File: config.mk
export PLATFORM = ihp-sg13g2
export DESIGN_NAME = mem_port_arbiter_flat
export DESIGN_NICKNAME = d
export VERILOG_FILES = /design/src/rtl/mem_arb_pkg.sv /design/src/rtl/mem_port_arbiter_if.sv /design/src/rtl/arb_starve_counter.sv /design/src/rtl/mem_port_arbiter.sv /design/src/flat_wrapper.sv
export SDC_FILE = /design/constraint.sdc
export NUM_CORES = 1
export LEC_CHECK = 0
export BUFFER_PORTS_ARGS = -buffer_cell sg13g2_buf_2
export CORE_UTILIZATION = 40
export DETAILED_ROUTE_END_ITERATION = 8
export PLACE_DENSITY = 0.67
export SLEW_MARGIN = 20
export SYNTH_ARGS = -nofsm -noshare
export SYNTH_HDL_FRONTEND = slang
export SYNTH_SLANG_ARGS = --single-unit
File: constraint.sdc
create_clock -name clock -period 1.32 [get_ports clock]
set_clock_uncertainty 0.1 [all_clocks]
set_input_delay 0.264 -clock clock [delete_from_list [all_inputs] [get_ports clock]]
set_output_delay 0.264 -clock clock [all_outputs]
set_load 0.005 [all_outputs]
File: src/rtl/mem_arb_pkg.sv
// Shared encodings for the unified-memory port arbiter.
package mem_arb_pkg;

    // Sequencer states
    localparam logic [1:0] IDLE  = 2'd0;
    localparam logic [1:0] ISSUE = 2'd1;
    localparam logic [1:0] WAIT  = 2'd2;
    localparam logic [1:0] DONE  = 2'd3;

    // Transaction owner
    localparam logic OWN_CPU = 1'b0;
    localparam logic OWN_DMA = 1'b1;

endpackage

File: src/rtl/mem_port_arbiter_if.sv
// Requester-side req/ack bundle: one instance per requester (CPU, DMA).
interface mem_port_arbiter_if #(
    parameter int unsigned DW = 32,
    parameter int unsigned AW = 8
);
    logic          req;
    logic          we;
    logic [AW-1:0] addr;
    logic [DW-1:0] wdata;
    logic          ack;
    logic [DW-1:0] rdata;

    modport master (output req, we, addr, wdata, input ack, rdata);
    modport slave  (input req, we, addr, wdata, output ack, rdata);
endinterface

File: src/rtl/arb_starve_counter.sv
// Saturating count of CPU grants won while DMA was waiting.
module arb_starve_counter #(
    parameter int unsigned MAX = 3
) (
    input  logic clock,
    input  logic reset,
    input  logic inc,
    input  logic clr,
    output logic at_max
);
    localparam int unsigned W = $clog2(MAX + 1);

    logic [W-1:0] cnt_q;

    assign at_max = (cnt_q == W'(MAX));

    // Clear has priority; increment stops at MAX
    always_ff @(posedge clock) begin
        if (reset || clr) begin
            cnt_q <= '0;
        end else if (inc && !at_max) begin
            cnt_q <= cnt_q + W'(1);
        end
    end
endmodule

File: src/rtl/mem_port_arbiter.sv
// Two-requester arbiter/sequencer for a fixed-latency single-port memory.
module mem_port_arbiter
    import mem_arb_pkg::*;
#(
    parameter int unsigned DW         = 32,
    parameter int unsigned AW         = 8,
    parameter int unsigned MEM_LAT    = 2,
    parameter int unsigned STARVE_MAX = 3
) (
    input  logic              clock,
    input  logic              reset,
    mem_port_arbiter_if.slave cpu,
    mem_port_arbiter_if.slave dma,
    output logic              mem_en,
    output logic              mem_we,
    output logic [AW-1:0]     mem_addr,
    output logic [DW-1:0]     mem_wdata,
    input  logic [DW-1:0]     mem_rdata,
    output logic              busy,
    output logic              owner
);
    localparam int unsigned LW = $clog2(MEM_LAT + 1);

    logic [1:0]    state_q, state_d;
    logic          owner_q, we_q;
    logic [AW-1:0] addr_q;
    logic [DW-1:0] wdata_q;
    logic [DW-1:0] cpu_rdata_q, dma_rdata_q;
    logic [LW-1:0] cnt_q;
    logic          in_idle, any_req, grant_dma, at_max;

    assign in_idle   = (state_q == IDLE);
    assign any_req   = cpu.req || dma.req;
    // CPU has priority unless DMA has been passed over STARVE_MAX times
    assign grant_dma = dma.req && (!cpu.req || at_max);

    arb_starve_counter #(
        .MAX (STARVE_MAX)
    ) u_starve (
        .clock  (clock),
        .reset  (reset),
        .inc    (in_idle && cpu.req && dma.req && !grant_dma),
        .clr    (in_idle && grant_dma),
        .at_max (at_max)
    );

    // Next-state sequencing
    always_comb begin
        state_d = state_q;
        unique case (state_q)
            IDLE:    if (any_req) state_d = ISSUE;
            ISSUE:   state_d = we_q ? DONE : WAIT;
            WAIT:    if (cnt_q == LW'(1)) state_d = DONE;
            DONE:    state_d = IDLE;
            default: state_d = IDLE;
        endcase
    end

    // State register
    always_ff @(posedge clock) begin
        if (reset) state_q <= IDLE;
        else       state_q <= state_d;
    end

    // Latch the winner's request fields at grant; they drive the memory bus
    always_ff @(posedge clock) begin
        if (reset) begin
            owner_q <= OWN_CPU;
            we_q    <= 1'b0;
            addr_q  <= '0;
            wdata_q <= '0;
        end else if (in_idle && any_req) begin
            owner_q <= grant_dma ? OWN_DMA : OWN_CPU;
            we_q    <= grant_dma ? dma.we    : cpu.we;
            addr_q  <= grant_dma ? dma.addr  : cpu.addr;
            wdata_q <= grant_dma ? dma.wdata : cpu.wdata;
        end
    end

    // Read latency counter: loaded on issue, counts down through WAIT
    always_ff @(posedge clock) begin
        if (reset) begin
            cnt_q <= '0;
        end else if (state_q == ISSUE && !we_q) begin
            cnt_q <= LW'(MEM_LAT);
        end else if (state_q == WAIT) begin
            cnt_q <= cnt_q - LW'(1);
        end
    end

    // Capture read data into the owner's register on the last WAIT cycle
    always_ff @(posedge clock) begin
        if (reset) begin
            cpu_rdata_q <= '0;
            dma_rdata_q <= '0;
        end else if (state_q == WAIT && cnt_q == LW'(1)) begin
            if (owner_q == OWN_DMA) dma_rdata_q <= mem_rdata;
            else                    cpu_rdata_q <= mem_rdata;
        end
    end

    assign mem_en    = (state_q == ISSUE);
    assign mem_we    = mem_en && we_q;
    assign mem_addr  = addr_q;
    assign mem_wdata = wdata_q;
    assign busy      = !in_idle;
    assign owner     = owner_q;
    assign cpu.ack   = (state_q == DONE) && (owner_q == OWN_CPU);
    assign dma.ack   = (state_q == DONE) && (owner_q == OWN_DMA);
    assign cpu.rdata = cpu_rdata_q;
    assign dma.rdata = dma_rdata_q;
endmodule

File: src/flat_wrapper.sv
// flat-port wrapper written by rule: the top's interface ports become plain ports
module mem_port_arbiter_flat import mem_arb_pkg::*;
#(
    parameter int unsigned DW         = 32,
    parameter int unsigned AW         = 8,
    parameter int unsigned MEM_LAT    = 2,
    parameter int unsigned STARVE_MAX = 3
)
  (clock, reset, mem_en, mem_we, mem_addr, mem_wdata, mem_rdata, busy, owner, cpu_req, cpu_we, cpu_addr, cpu_wdata, cpu_ack, cpu_rdata, dma_req, dma_we, dma_addr, dma_wdata, dma_ack, dma_rdata);
  mem_port_arbiter_if #(.DW(DW), .AW(AW)) cpu_i ();
  mem_port_arbiter_if #(.DW(DW), .AW(AW)) dma_i ();
  input  logic clock;
  input  logic reset;
  output logic mem_en;
  output logic mem_we;
  output logic [AW-1:0] mem_addr;
  output logic [DW-1:0] mem_wdata;
  input  logic [DW-1:0] mem_rdata;
  output logic busy;
  output logic owner;
  input wire logic [$bits(cpu_i.req)-1:0] cpu_req;
  input wire logic [$bits(cpu_i.we)-1:0] cpu_we;
  input wire logic [$bits(cpu_i.addr)-1:0] cpu_addr;
  input wire logic [$bits(cpu_i.wdata)-1:0] cpu_wdata;
  output wire logic [$bits(cpu_i.ack)-1:0] cpu_ack;
  output wire logic [$bits(cpu_i.rdata)-1:0] cpu_rdata;
  input wire logic [$bits(dma_i.req)-1:0] dma_req;
  input wire logic [$bits(dma_i.we)-1:0] dma_we;
  input wire logic [$bits(dma_i.addr)-1:0] dma_addr;
  input wire logic [$bits(dma_i.wdata)-1:0] dma_wdata;
  output wire logic [$bits(dma_i.ack)-1:0] dma_ack;
  output wire logic [$bits(dma_i.rdata)-1:0] dma_rdata;
  assign cpu_i.req = cpu_req;
  assign cpu_i.we = cpu_we;
  assign cpu_i.addr = cpu_addr;
  assign cpu_i.wdata = cpu_wdata;
  assign cpu_ack = cpu_i.ack;
  assign cpu_rdata = cpu_i.rdata;
  assign dma_i.req = dma_req;
  assign dma_i.we = dma_we;
  assign dma_i.addr = dma_addr;
  assign dma_i.wdata = dma_wdata;
  assign dma_ack = dma_i.ack;
  assign dma_rdata = dma_i.rdata;
  mem_port_arbiter #(.DW(DW), .AW(AW), .MEM_LAT(MEM_LAT), .STARVE_MAX(STARVE_MAX)) u_core (.clock(clock), .reset(reset), .cpu(cpu_i), .dma(dma_i), .mem_en(mem_en), .mem_we(mem_we), .mem_addr(mem_addr), .mem_wdata(mem_wdata), .mem_rdata(mem_rdata), .busy(busy), .owner(owner));
endmodule
# == After elaboration in Yosys (flattened, before gate mapping) ==
# Index checks and enable logic that the tools add are counted.
# Widths: inputs -> output; s select.
# classes
n_mux,10
bitwise,1
add_sub_neg,2
eq_ne,7
n_reduce_logical,26
# op_table
op,count
$mux 32,1
$logic_and 1x1->1,12
$mux 2,4
$mux 8,1
$pmux 2 s4,1
$eq 2x2->1 const B,3
$reduce_and 2->1,3
$logic_not 1->1,5
$eq 2x1->1 const B,2
$logic_or 1x1->1,3
$mux 1,3
$add 2x1->2 const B,1
$logic_not 2->1,1
$ne 2x1->1 const B,1
$ne 2x2->1 const B,1
$reduce_bool 2->1,1
$reduce_or 2->1,1
$sub 2x1->2 const B,1
$not 1->1,1
# totals
register_bits,112

# == Depth between registers and ports, before layout ==
# Gate-level depths: netlist (run 1).
# logic_depth
depth_word,6
depth_mapped,8

# == Hierarchy ==
# A second synthesis (run 1) with hierarchy kept.
# unflattened
hier_cells,587
area_unflattened_um2,10688.6
# by_module_without_submodules
module,area_per_inst_um2,cells_per_inst,seq_area_each_um2,instances
mem_port_arbiter,10510.8,577,5388.8,1
arb_starve_counter,177.8,10,98.0,1

# == Worst setup path before layout (run 1) ==
# Ideal clock, no wire load.
# synth_timing
kind,register to register
startpoint,register u_core.state_q[0]
endpoint,"register u_core.cpu_rdata_q[10], in the netlist u_core.cpu.rdata[10]"
setup_slack_ps,165
path_stages_with_launch,7
period_less_slack_ps,1155
t_arrival_ps,928
setup_ps,128
path_cell_list,dfrbpq_1 > buf_16 > nand2b_2 > nor4_2 > buf_8 > nand2_2 > a21oi_2
# synth_via
elab_chain_cells,3
# synth_lines
item,line_no,source
from (decl),mem_port_arbiter.sv:24,"logic [1:0] state_q, state_d;"
from (signal assigned),mem_port_arbiter.sv:62,else state_q <= state_d;
$eq 2x2->1,mem_port_arbiter.sv:96,end else if (state_q == WAIT && cnt_q == LW'(1)) begin
$logic_and 1x1->1,mem_port_arbiter.sv:96,
$reduce_and 2->1 (no source line),n/a,
to (signal assigned),mem_port_arbiter.sv:98,else cpu_rdata_q <= mem_rdata;
to (decl),mem_port_arbiter.sv:28,"logic [DW-1:0] cpu_rdata_q, dma_rdata_q;"
# Every way passes these cells.
# A chain may end at the register's enable or synchronous reset.

# == Worst setup path in the final report (run 1) ==
# layout_timing
startpoint,register u_core.state_q[1]
endpoint,"register u_core.wdata_q[14], in the netlist u_core.mem_wdata[14]"
# layout_via
elab_chain_cells,2
# layout_lines
item,line_no,source
$logic_not 2->1,mem_port_arbiter.sv:32,assign in_idle = (state_q == IDLE);
$logic_and 1x1->1,mem_port_arbiter.sv:72,end else if (in_idle && any_req) begin
to (signal assigned),mem_port_arbiter.sv:76,wdata_q <= grant_dma ? dma.wdata : cpu.wdata;
to (decl),mem_port_arbiter.sv:27,logic [DW-1:0] wdata_q;
# Every way passes these cells.

==> results by group, run 1 <==
Outcome
  – Status: complete, but fails checks
  – Failing checks: max-fanout violations

Setup path
  – Critical Path Start Type: flip-flop
  – Crit-path cells: nor2_1, o21ai_1, buf_4, buf_1, buf_1, a221oi_1
  – Worst-path maximum fanout: 8
  – Cell repeated most along the worst path: buf_1
  – CP required: 1.37 ns
  – Critical R2R Launch: u_core.state_q[1]
  – CP max-delay cell: dfrbpq_2
  – CP max stage delay: 0.21 ns
  – Crit end category: flip-flop
  – CP top delay family: buffers and inverters
  – CP arrival: 1.28 ns
  – Worst setup startpoint: u_core.state_q[1]
  – Buf+Inv Stages, Crit Path: 3
  – CP Class: flip-flop to flip-flop

Die
  – Initial Utilization: 41.5%
  – Top Ports: 228
  – Die ar.: 0.0365 sq mm
  – Std-Cell Rows: 40
  – Core area: 0.0235 sq mm
  – Die height: 191 um
  – Number of tapcells: 0
  – Die width: 191 um

Clock network
  – Root Driver: buf_8
  – Clock sink count: 112
  – CTS clock-pin slew for the worst setup and hold paths: 0.03 ns
  – Max Root-Sink Buffers: 2
  – CTS buffer count: 17
  – # H-tree levels: 4
  – Cts hold-fix bufs: 0
  – Worst-Skew Late Latency: 0.30 ns
  – CTS tree: done

Global route
  – Initial antenna violation count: 0
  – Pin count of the biggest net entering global routing: 17
  – Vias in the first global route: 5,232
  – GRT Overall Usage: 8.38%
  – Global route overflow: 0
  – First-pass GRT wire length: 34,900 um

Route
  – Wire per inst: 24.2 um
  – Routed vias: 4,864
  – Final WL: 23,200 um
  – Via density: 5.08
  – DRC violation total after the first TritonRoute iteration: 216
  – First-pass detailed-route iteration total: 4
  – Drc violations: 0
  – Routed Antenna Nets: 0

STA
  – Fin crit period: 1.23 ns
  – Final Slew Violations: 0
  – Worst hold slack: 0.0390 ns
  – Final setup vio count: 0
  – Worst-margin pin slew: 0.222 ns
  – Crit share post-route: 93.2%
  – RSZ-0062 raised after global routing: false
  – Fin. Hold Viols: 0
  – Max Clock Freq: 813 MHz
  – Max-fanout violation count: 1
  – Worst slew margin: 91.1%

Placement
  – Final GP Congestion: 0.601
  – Dpl cells: 937
  – Detail Placement HPWL: 19,300 um
  – IO buf count: 227

Power
  – Tot Pwr: 8.61 mW
  – Peak supply drop: 16.5 mV
  – PwrDens: 634 mW/mm^2
  – Pleak: 690 nW

Job
  – MaxCap Viol Count: 0

Synth
  – Seq/Total Area, Yosys: 56.3%
  – Post-Syn Area: 0.00975 sq mm
  – Synth top area share: 56.3%
  – Yosys reg bits: 112
  – Synthesized area per cell: 17.2 sq um
  – Synth area leaders: dfrbpq_1 (56%), nand2_1 (11%), a21oi_1 (7.5%)
  – Post-Syn Instances: 567
  – YS warnings: 1
  – Yosys top cell by area: dfrbpq_1
  – Synth unique cells: 28

Final layout
  – Antenna Cells: 0
  – Fin nets: 1,078
  – Layout cell share with drive strength beyond 1: 35.2%
  – P&R area growth vs syn: 39.3%
  – Fin cells: 958
  – Core Util, Final: 57.8%

Hold path
  – Hold Crit Start: mem_rdata[27]
  – Hold Crit Class: primary input to flip-flop
## cells in the mapped netlist
cell      number
buf_16         1
nand2_1      145
buf_2         14
inv_1         49
a21o_1         2
buf_8          4
nand4_1        1
nand3b_1       1
dfrbpq_1     112
nor2b_2        1
or4_1          1
nand2_2       30
a21oi_1       81
nor4_2         1
nor2_1         5
a221oi_1      42
a21oi_2       31
nand3_1        1
o21ai_1        3
a22oi_1        1
and3_1         2
buf_1         24
nor2b_1        2
tiehi          1
buf_4          7
nor3_1         3
nand2b_2       1
or2_1          1
## per-stage QoR
| step | setup slack, ns | TNS [ns] | instance area [sq um] |
|---|---|---|---|
| after global placement | 0.0180 | 0 | 12800 |
| after detailed placement | -0.0553 | -0.228 | 12800 |
| final | 0.0904 | 0 | 13600 |
| after floorplan | 0.165 | 0 | 10600 |
| after global routing | 0.0139 | 0 | 13600 |
| after CTS | 0.0000941 | 0 | 13500 |
## what timing repair did
| action | 4_1_cts | 5_1_grt |
|---|---|---|
| endpoints found under the setup margin | 0 | 27 |
| setup buffers | 0 | 4 |
| resized for setup | 0 | 8 |
## final cells by class
| cell class | instances | area, sq um |
|---|---|---|
| fill | 1343 | 9920 |
| sequential | 112 | 5490 |
| multi-input combinational | 355 | 3460 |
| timing repair buffer | 313 | 2810 |
| tie | 112 | 813 |
| clock buffer | 17 | 749 |
| inverter | 49 | 267 |
## final timing paths
kind	end	slack, ns	cells past startpoint
hold reg to reg	u_core.dma.rdata[1]	0.20	2
setup / recovery	u_core.mem_wdata[14]	0.09	6
setup reg to reg	u_core.mem_wdata[14]	0.09	6
hold / removal	u_core.cpu.rdata[27]	0.04	3
## registers in the layout (all words and copies together), names as in the netlist
signal / count
u_core.state_q: 2
u_core.mem_addr: 8
u_core.cpu.rdata: 32
u_core.mem_wdata: 32
u_core.we_q: 1
u_core.cnt_q: 2
u_core.dma.rdata: 32
u_core.owner: 1
u_core.u_starve.cnt_q: 2
## cell families (layout without fill, tap and decap cells)
family                 count (synthesis)  after routing  share of synthesized area [%]
and+or+nand+nor                      195            195                           16.3
DFF                                  112            112                           56.3
other                                  1            112                         0.0744
buffers and inverters                 99            379                           8.30
AOI/OAI and AO/OA                    160            160                           19.1
## report_power, final
| group | internal, mW | switching (mW) | total (mW) |
|---|---|---|---|
| Combinational | 0.417 | 0.482 | 0.900 |
| Sequential | 4.89 | 0.0911 | 4.98 |
| Clock | 1.81 | 0.918 | 2.73 |
## cell usage in the layout (no fill, tap or decap), types with 31 or more instances in the layout
| cell | netlist | final |
|---|---|---|
| a21oi_1 | 81 | 81 |
| tiehi | 1 | 112 |
| nand2_1 | 145 | 144 |
| a221oi_1 | 42 | 42 |
| nand2_2 | 30 | 31 |
| buf_2 | 14 | 242 |
| buf_1 | 24 | 62 |
| inv_1 | 49 | 49 |
| dfrbpq_1 | 112 | 110 |
| a21oi_2 | 31 | 31 |
## worst register-to-register path, stage delays in order (launching register included)
cell	delay, ns
dfrbpq_2	0.21
nor2_1	0.11
o21ai_1	0.15
buf_4	0.13
buf_1	0.13
buf_1	0.10
a221oi_1	0.15
## metal layers
metal	vias to the layer above	track usage, %	wire [um]
Metal5	-	0	12
Metal4	2	0	193
Metal3	61	14.8	11300
Metal2	2137	19.1	11600
Metal1	2664	-	-
(Power assumes the default switching activity.)
==> run 2, diff against run 1 <==
MAX_ROUTING_LAYER = Metal4   (was not set)
PLACE_DENSITY = 0.7   (was 0.67)
clock period = 1.1 ns   (was 1.32 ns; I/O delays follow)
==> run 2 against run 1 <==
The run ends with max-fanout violations, negative setup slack unresolved. Critical path depth fell by 1. Clock power rose by 29%. Global-route usage rose by 4.8 points. Combinational power rose by 100%. Largest power group unchanged.
==> results by group, run 2 (same netlist as run 1, synthesis figures left out) <==
Setup path
  – Crit end category: primary output
  – CP Class: flip-flop to primary output
  – CP arrival: 0.84 ns (-0.44 ns)
  – R2R cell count: 7 (+1)
  – CP required: 0.78 ns (-0.59 ns)
  – Critical Path Start Type: flip-flop
  – Worst-path maximum fanout: 5 (-3)
  – R2R setup slack: -0.04 ns (-0.13 ns)
  – Critical R2R Launch: u_core.state_q[1]
  – Crit Reg-Reg Endpoint: u_core.cpu.rdata[5]

Final layout
  – Fillcell total: 959 (-29%)
  – Antenna Cells: 0 (unchanged)
  – Most common cell after layout, fill and taps aside: buf_2
  – Fin cells: 1,079 (+13%)
  – Core Util, Final: 72.7% (+15 points)
  – Layout cell share with drive strength beyond 1: 48.5% (+13 points)
  – P&R area growth vs syn: 75.2%
  – Fin nets: 1,184 (+9.8%)
  – Final Cell Area: 0.0171 sq mm (+26%)
  – Most frequent cells in the layout: buf_2 (244), tiehi (112), dfrbpq_1 (107)

STA
  – Max-fanout violation count: 1 (unchanged)
  – RSZ-0062 raised after global routing: true
  – Worst-margin pin slew: 0.204 ns (-0.0185 ns)
  – Final Slew Violations: 0 (unchanged)
  – Sum of negative setup slack: -1.52 ns (-1.52 ns)
  – Worst slew margin: 91.9% (+0.74 points)
  – Final setup vio count: 70 (+70)
  – Fin. Hold Viols: 0 (unchanged)
  – Max Clock Freq: 863 MHz
  – Fin crit period: 1.16 ns
  – Final setup margin: -0.0589 ns (-0.149 ns)
  – Crit share post-route: 105%

Clock network
  – CTS clock-pin slew for the worst setup and hold paths: 0.03 ns (about the same)
  – Root Driver: buf_8
  – # H-tree levels: 4 (unchanged)
  – CTS buffer count: 17 (unchanged)
  – Max Root-Sink Buffers: 2 (unchanged)
  – CTS tree: done
  – Clock sink count: 112 (unchanged)
  – Worst-Skew Late Latency: 0.30 ns (about the same)

Placement
  – Detail Placement HPWL: 19,200 um (-0.55%)
  – Final GP Congestion: 0.762 (+27%)
  – IO buf count: 227 (unchanged)
  – Dpl cells: 950 (+1.4%)
  – Cell Area, Placed: 0.0133 sq mm (+3.8%)

Route
  – Metal4 wire length: 546 um (+180%)
  – Wire per inst: 25.7 um (+6.1%)
  – Metal2 Wirelength: 15,600 um (+34%)
  – DRC violation total after the first TritonRoute iteration: 333 (+54%)
  – Routed vias: 5,513 (+13%)
  – DR top layer: Metal4
  – Drc violations: 0 (unchanged)
  – Via density: 5.11 (+0.63%)
  – Final WL: 27,700 um (+20%)
  – Routed Antenna Nets: 0 (unchanged)
  – DR WL Metal3: 11,600 um (+2.4%)
  – First-pass detailed-route iteration total: 4 (unchanged)

Hold path
  – Hold Crit Class: primary input to flip-flop
  – Hold EP: u_core.mem_wdata[0]
  – Hold depth: 3 (unchanged)
  – Hold Crit Start: cpu_wdata[0]

Global route
  – Pin count of the biggest net entering global routing: 17 (unchanged)
  – GRT Overall Usage: 13.2% (+4.8 points)
  – Vias in the first global route: 5,854 (+12%)
  – Initial antenna violation count: 0 (unchanged)
  – Global route overflow: 0 (unchanged)
  – First-pass GRT wire length: 39,800 um (+14%)

Die
  – Die width: 191 um (unchanged)
  – Die ar.: 0.0365 sq mm (unchanged)
  – Std-Cell Rows: 40 (unchanged)
  – Initial Utilization: 41.5% (unchanged)
  – Number of tapcells: 0 (unchanged)
  – Top Ports: 228 (unchanged)
  – Core area: 0.0235 sq mm (unchanged)
  – Die height: 191 um (unchanged)

Job
  – MaxCap Viol Count: 0 (unchanged)

Power
  – Pleak: 589 nW (-15%)
  – Peak supply drop: 15.6 mV (-5.4%)
  – PwrDens: 663 mW/mm^2 (+4.6%)

Outcome
  – Failing checks: max-fanout violations, negative setup slack
  – Status: complete, but fails checks
[run 2: worst max path at each step]
stage | startpoint | end | slack (ns) | depth (start not counted)
floorplan | u_core.state_q[0] | u_core.cpu.rdata[10] | -0.04 | 6
global placement | u_core.state_q[1] | u_core.dma.rdata[4] | -0.08 | 5
detailed placement | u_core.state_q[1] | u_core.dma.rdata[6] | -0.13 | 5
CTS | u_core.state_q[0] | mem_we | -0.05 | 4
global route | u_core.cnt_q[0] | u_core.dma.rdata[12] | -0.12 | 7
finish | u_core.state_q[1] | mem_we | -0.06 | 5
[run 2: per-stage QoR]
| step | worst slack (ns) | hold slack, ns | power (mW) |
|---|---|---|---|
| after floorplan | -0.0410 | 0.185 | 6.57 |
| after global placement | -0.0807 | 0.184 | 7.20 |
| after detailed placement | -0.130 | 0.187 | 7.22 |
| after CTS | -0.0468 | 0.000185 | 11.0 |
| after global routing | -0.118 | -0.000813 | 11.7 |
| final | -0.0589 | 0.0126 | 11.3 |
[run 2: critical path, stage by stage, from the launching register on]
cell	delay, ns
dfrbpq_2	0.21
buf_8	0.09
inv_8	0.03
nand2_2	0.07
nor2_2	0.05
buf_2	0.08
[run 2: final cells by class]
type | instances | area (sq um) | share of cell area, %
clock buffers | 32 | 858 | 5.02
inverters | 49 | 287 | 1.68
multi-input cells | 355 | 3990 | 23.3
flip-flops and latches | 112 | 5500 | 32.2
tie cells | 112 | 813 | 4.76
repair buffers | 419 | 5650 | 33.0
[run 2: report_power, final]
part	switching [mW]	internal, mW	total, mW
Sequential	0.109	5.87	5.98
Combinational	0.759	1.06	1.82
Clock	1.20	2.33	3.53
[run 2: repair_timing]
| item | 4_1_cts | 5_1_grt |
|---|---|---|
| hold buffers | 65 | 2 |
| pin swaps | 40 | 84 |
| setup buffers | 17 | 15 |
| endpoints found under the hold margin | 84 | 2 |
| endpoints found under the setup margin | 89 | 112 |
| gates resized for setup | 113 | 114 |
[run 2: metal layers]
| metal | GRT usage [%] | up-vias |
|---|---|---|
| Metal5 | - | - |
| Metal4 | 0.0609 | 0 |
| Metal1 | - | 2898 |
| Metal3 | 15.1 | 126 |
| Metal2 | 23.9 | 2489 |
==> run 3, diff against run 2 <==
PLACE_DENSITY = 0.69   (was 0.7)
SYNTH_HIERARCHICAL = 1   (was not set)
==> run 3 against run 2 <==
The flow still finishes with violations (max-fanout violations, negative setup slack). Non-clock buffer count decreased by 19. Count of clock-buffer cells in the layout unchanged. Cell count decreased by 1.1%. Sequential cell count unchanged. Utilization decreased by 9.1 points. Synthesized cell count increased by 3.5%. First-iteration DRC count decreased by 16%. Critical path depth unchanged. Via count increased by 1.8%. Wire length decreased by 2.2%. Register-to-register slack got worse by 0.02 ns. Critical path type unchanged. Critical endpoint is now busy. Highest routed layer unchanged.
==> results by group, run 3 <==
Setup path
  – R2R setup slack: -0.06 ns (-0.02 ns)
  – Cell repeated most along the worst path: buf_16
  – Critical R2R Launch: u_core/state_q[1]
  – Worst setup startpoint: u_core/state_q[1]
  – CP max-delay cell: dfrbpq_2
  – CP arrival: 0.88 ns (+0.04 ns)
  – Crit-path cells: nor2_2, inv_2, buf_8, buf_16, buf_16
  – Crit Reg-Reg Endpoint: u_core/u_starve/cnt_q[0]
  – Crit end category: primary output
  – Worst-path maximum fanout: 5 (unchanged)
  – CP Class: flip-flop to primary output
  – CP max stage delay: 0.21 ns (about the same)
  – CP required: 0.78 ns (about the same)
  – Critical Path Start Type: flip-flop
  – R2R cell count: 8 (+1)

STA
  – Final Slew Violations: 0 (unchanged)
  – Worst slew margin: 92.4% (+0.53 points)
  – Fin crit period: 1.20 ns (+0.0406 ns)
  – Max Clock Freq: 834 MHz (-3.4%)
  – Fin. Hold Viols: 0 (unchanged)
  – Max-fanout violation count: 1 (unchanged)
  – Final setup vio count: 95 (+36%)
  – RSZ-0062 raised after global routing: true
  – Crit share post-route: 109% (+3.7 points)
  – Final setup margin: -0.0995 ns (-0.0406 ns)
  – Worst hold slack: 0.0187 ns (+0.00609 ns)
  – Sum of negative setup slack: -3.52 ns (-2.00 ns)
  – Worst-margin pin slew: 0.191 ns (-0.0132 ns)

Global route
  – First-pass GRT wire length: 40,600 um (+2.0%)
  – Global route overflow: 0 (unchanged)
  – GRT Overall Usage: 12.4% (-0.77 points)
  – Vias in the first global route: 5,956 (+1.7%)
  – Pin count of the biggest net entering global routing: 17 (unchanged)
  – Initial antenna violation count: 0 (unchanged)

Route
  – Drc violations: 0 (unchanged)
  – Via density: 5.26 (+2.9%)
  – DRC violation total after the first TritonRoute iteration: 280 (-16%)
  – Routed vias: 5,610 (+1.8%)
  – Final WL: 27,100 um (-2.2%)
  – Wire per inst: 25.4 um (-1.1%)
  – Routed Antenna Nets: 0 (unchanged)
  – First-pass detailed-route iteration total: 4 (unchanged)

Final layout
  – Most frequent cells in the layout: buf_2 (253), tiehi (112), dfrbpq_1 (109)
  – Layout cell share with drive strength beyond 1: 33.0% (-15 points)
  – Antenna Cells: 0 (unchanged)
  – Final Cell Area: 0.0165 sq mm (-3.5%)
  – Most common cell after layout, fill and taps aside: buf_2
  – Fin cells: 1,067 (-1.1%)
  – Core Util, Final: 63.6% (-9.1 points)
  – Fin nets: 1,172 (-1.0%)
  – P&R area growth vs syn: 54.2%
  – Fillcell total: 1,351 (+41%)

Clock network
  – CTS tree: done
  – CTS clock-pin slew for the worst setup and hold paths: 0.03 ns (about the same)
  – Max Root-Sink Buffers: 2 (unchanged)
  – Root Driver: buf_8
  – Worst-Skew Late Latency: 0.30 ns (about the same)
  – # H-tree levels: 4 (unchanged)
  – Clock sink count: 112 (unchanged)
  – CTS buffer count: 17 (unchanged)

Die
  – Die width: 198 um (+3.8%)
  – Die height: 198 um (+3.8%)
  – Number of tapcells: 0 (unchanged)
  – Core area: 0.0259 sq mm (+10%)
  – Top Ports: 228 (unchanged)
  – Std-Cell Rows: 42 (+5.0%)
  – Initial Utilization: 41.3% (-0.22 points)
  – Die ar.: 0.0394 sq mm (+7.8%)

Hold path
  – Hold EP: u_core/mem_wdata[5]
  – Hold depth: 3 (unchanged)
  – Hold Crit Start: cpu_wdata[5]
  – Hold Crit Class: primary input to flip-flop

Placement
  – Detail Placement HPWL: 21,200 um (+11%)
  – IO buf count: 227 (unchanged)
  – Cell Area, Placed: 0.0145 sq mm (+8.9%)
  – Final GP Congestion: 0.674 (-12%)
  – Dpl cells: 982 (+3.4%)

Synth
  – Synth area leaders: dfrbpq_1 (51%), a221oi_1 (11%), mux2_1 (11%)
  – Synth top area share: 51.3% (-4.9 points)
  – Synthesized area per cell: 18.2 sq um (+5.9%)
  – Synth unique cells: 30 (+7.1%)
  – Most common cell in the synthesized netlist: dfrbpq_1
  – YS warnings: 5 (+4)
  – Post-Syn Instances: 587 (+3.5%)
  – Primary FF master, synth: dfrbpq_1
  – Seq/Total Area, Yosys: 51.3% (-4.9 points)
  – Yosys reg bits: 112 (unchanged)
  – Yosys top cell by area: dfrbpq_1
  – Post-Syn Area: 0.0107 sq mm (+9.6%)
  – Synth cell count leaders: dfrbpq_1 (112), nor2b_1 (100), a221oi_1 (83)

Power
  – PwrDens: 680 mW/mm^2 (+2.6%)
  – Pleak: 716 nW (+22%)
  – Peak supply drop: 9.73 mV (-37%)

Outcome
  – Status: complete, but fails checks
  – Failing checks: max-fanout violations, negative setup slack

Job
  – MaxCap Viol Count: 0 (unchanged)
==> run 3: per-layer routing <==
metal   vias to the layer above  wire length, um  GRT usage (%)
Metal3                      116            11300           13.7
Metal1                     2994                -              -
Metal5                        -                0              -
Metal4                        0              790          0.482
Metal2                     2500            15000           22.7
==> run 3: area by class of cell <==
| cell class | count | area, sq um | area share, % |
|---|---|---|---|
| flip-flops and latches | 112 | 5490 | 33.3 |
| tie cells | 112 | 813 | 4.93 |
| clock buffers | 32 | 858 | 5.21 |
| inverters | 50 | 288 | 1.75 |
| repair buffers | 400 | 4650 | 28.2 |
| multi-input cells | 361 | 4380 | 26.6 |
==> run 3: how the worst max path moves through the flow <==
| stage | endpoint | slack [ns] |
|---|---|---|
| final | busy | -0.1 |
| after global routing | busy | -0.15 |
| after CTS | busy | -0.08 |
| after detailed placement | u_core/mem_wdata[1] | -0.11 |
| after global placement | u_core/mem_wdata[26] | -0.08 |
| after floorplan | u_core/cpu.rdata[10] | -0.11 |
==> run 3: through the flow <==
step / total power, mW / worst slack [ns]
6_report: 11.2 / -0.0995
2_1_floorplan: 6.67 / -0.110
3_3_place_gp: 7.38 / -0.0799
5_1_grt: 11.6 / -0.147
4_1_cts: 11.2 / -0.0845
3_5_place_dp: 7.40 / -0.105
==> run 3: kinds of logic after synthesis <==
logic type             share of synthesized area [%]
other                                          0.136
DFF                                             51.3
AOI/OAI and AO/OA                               15.5
and+or+nand+nor                                 14.2
muxes                                           10.9
buffers and inverters                           7.93
==> run 3: timing repair <==
action | CTS | global route
hold buffers | 25 | 3
setup buffers | 16 | 10
gates cloned | 0 | 0
endpoints found under the setup margin | 65 | 112
resized for setup | 41 | 19
pin swaps | 13 | 15
hold endpoints to repair | 25 | 3
==> run 3: critical path: cells and delay by family (launching register included) <==
kind / cells / cell delay [ns]
DFF: 1 / 0.21
and+or+nand+nor: 1 / 0.09
buffers and inverters: 4 / 0.27
==> run 3: power by group <==
group	internal (mW)	switching (mW)	total (mW)
Combinational	0.967	0.761	1.73
Clock	2.33	1.18	3.51
Sequential	5.86	0.102	5.97
Total	9.16	2.05	11.2
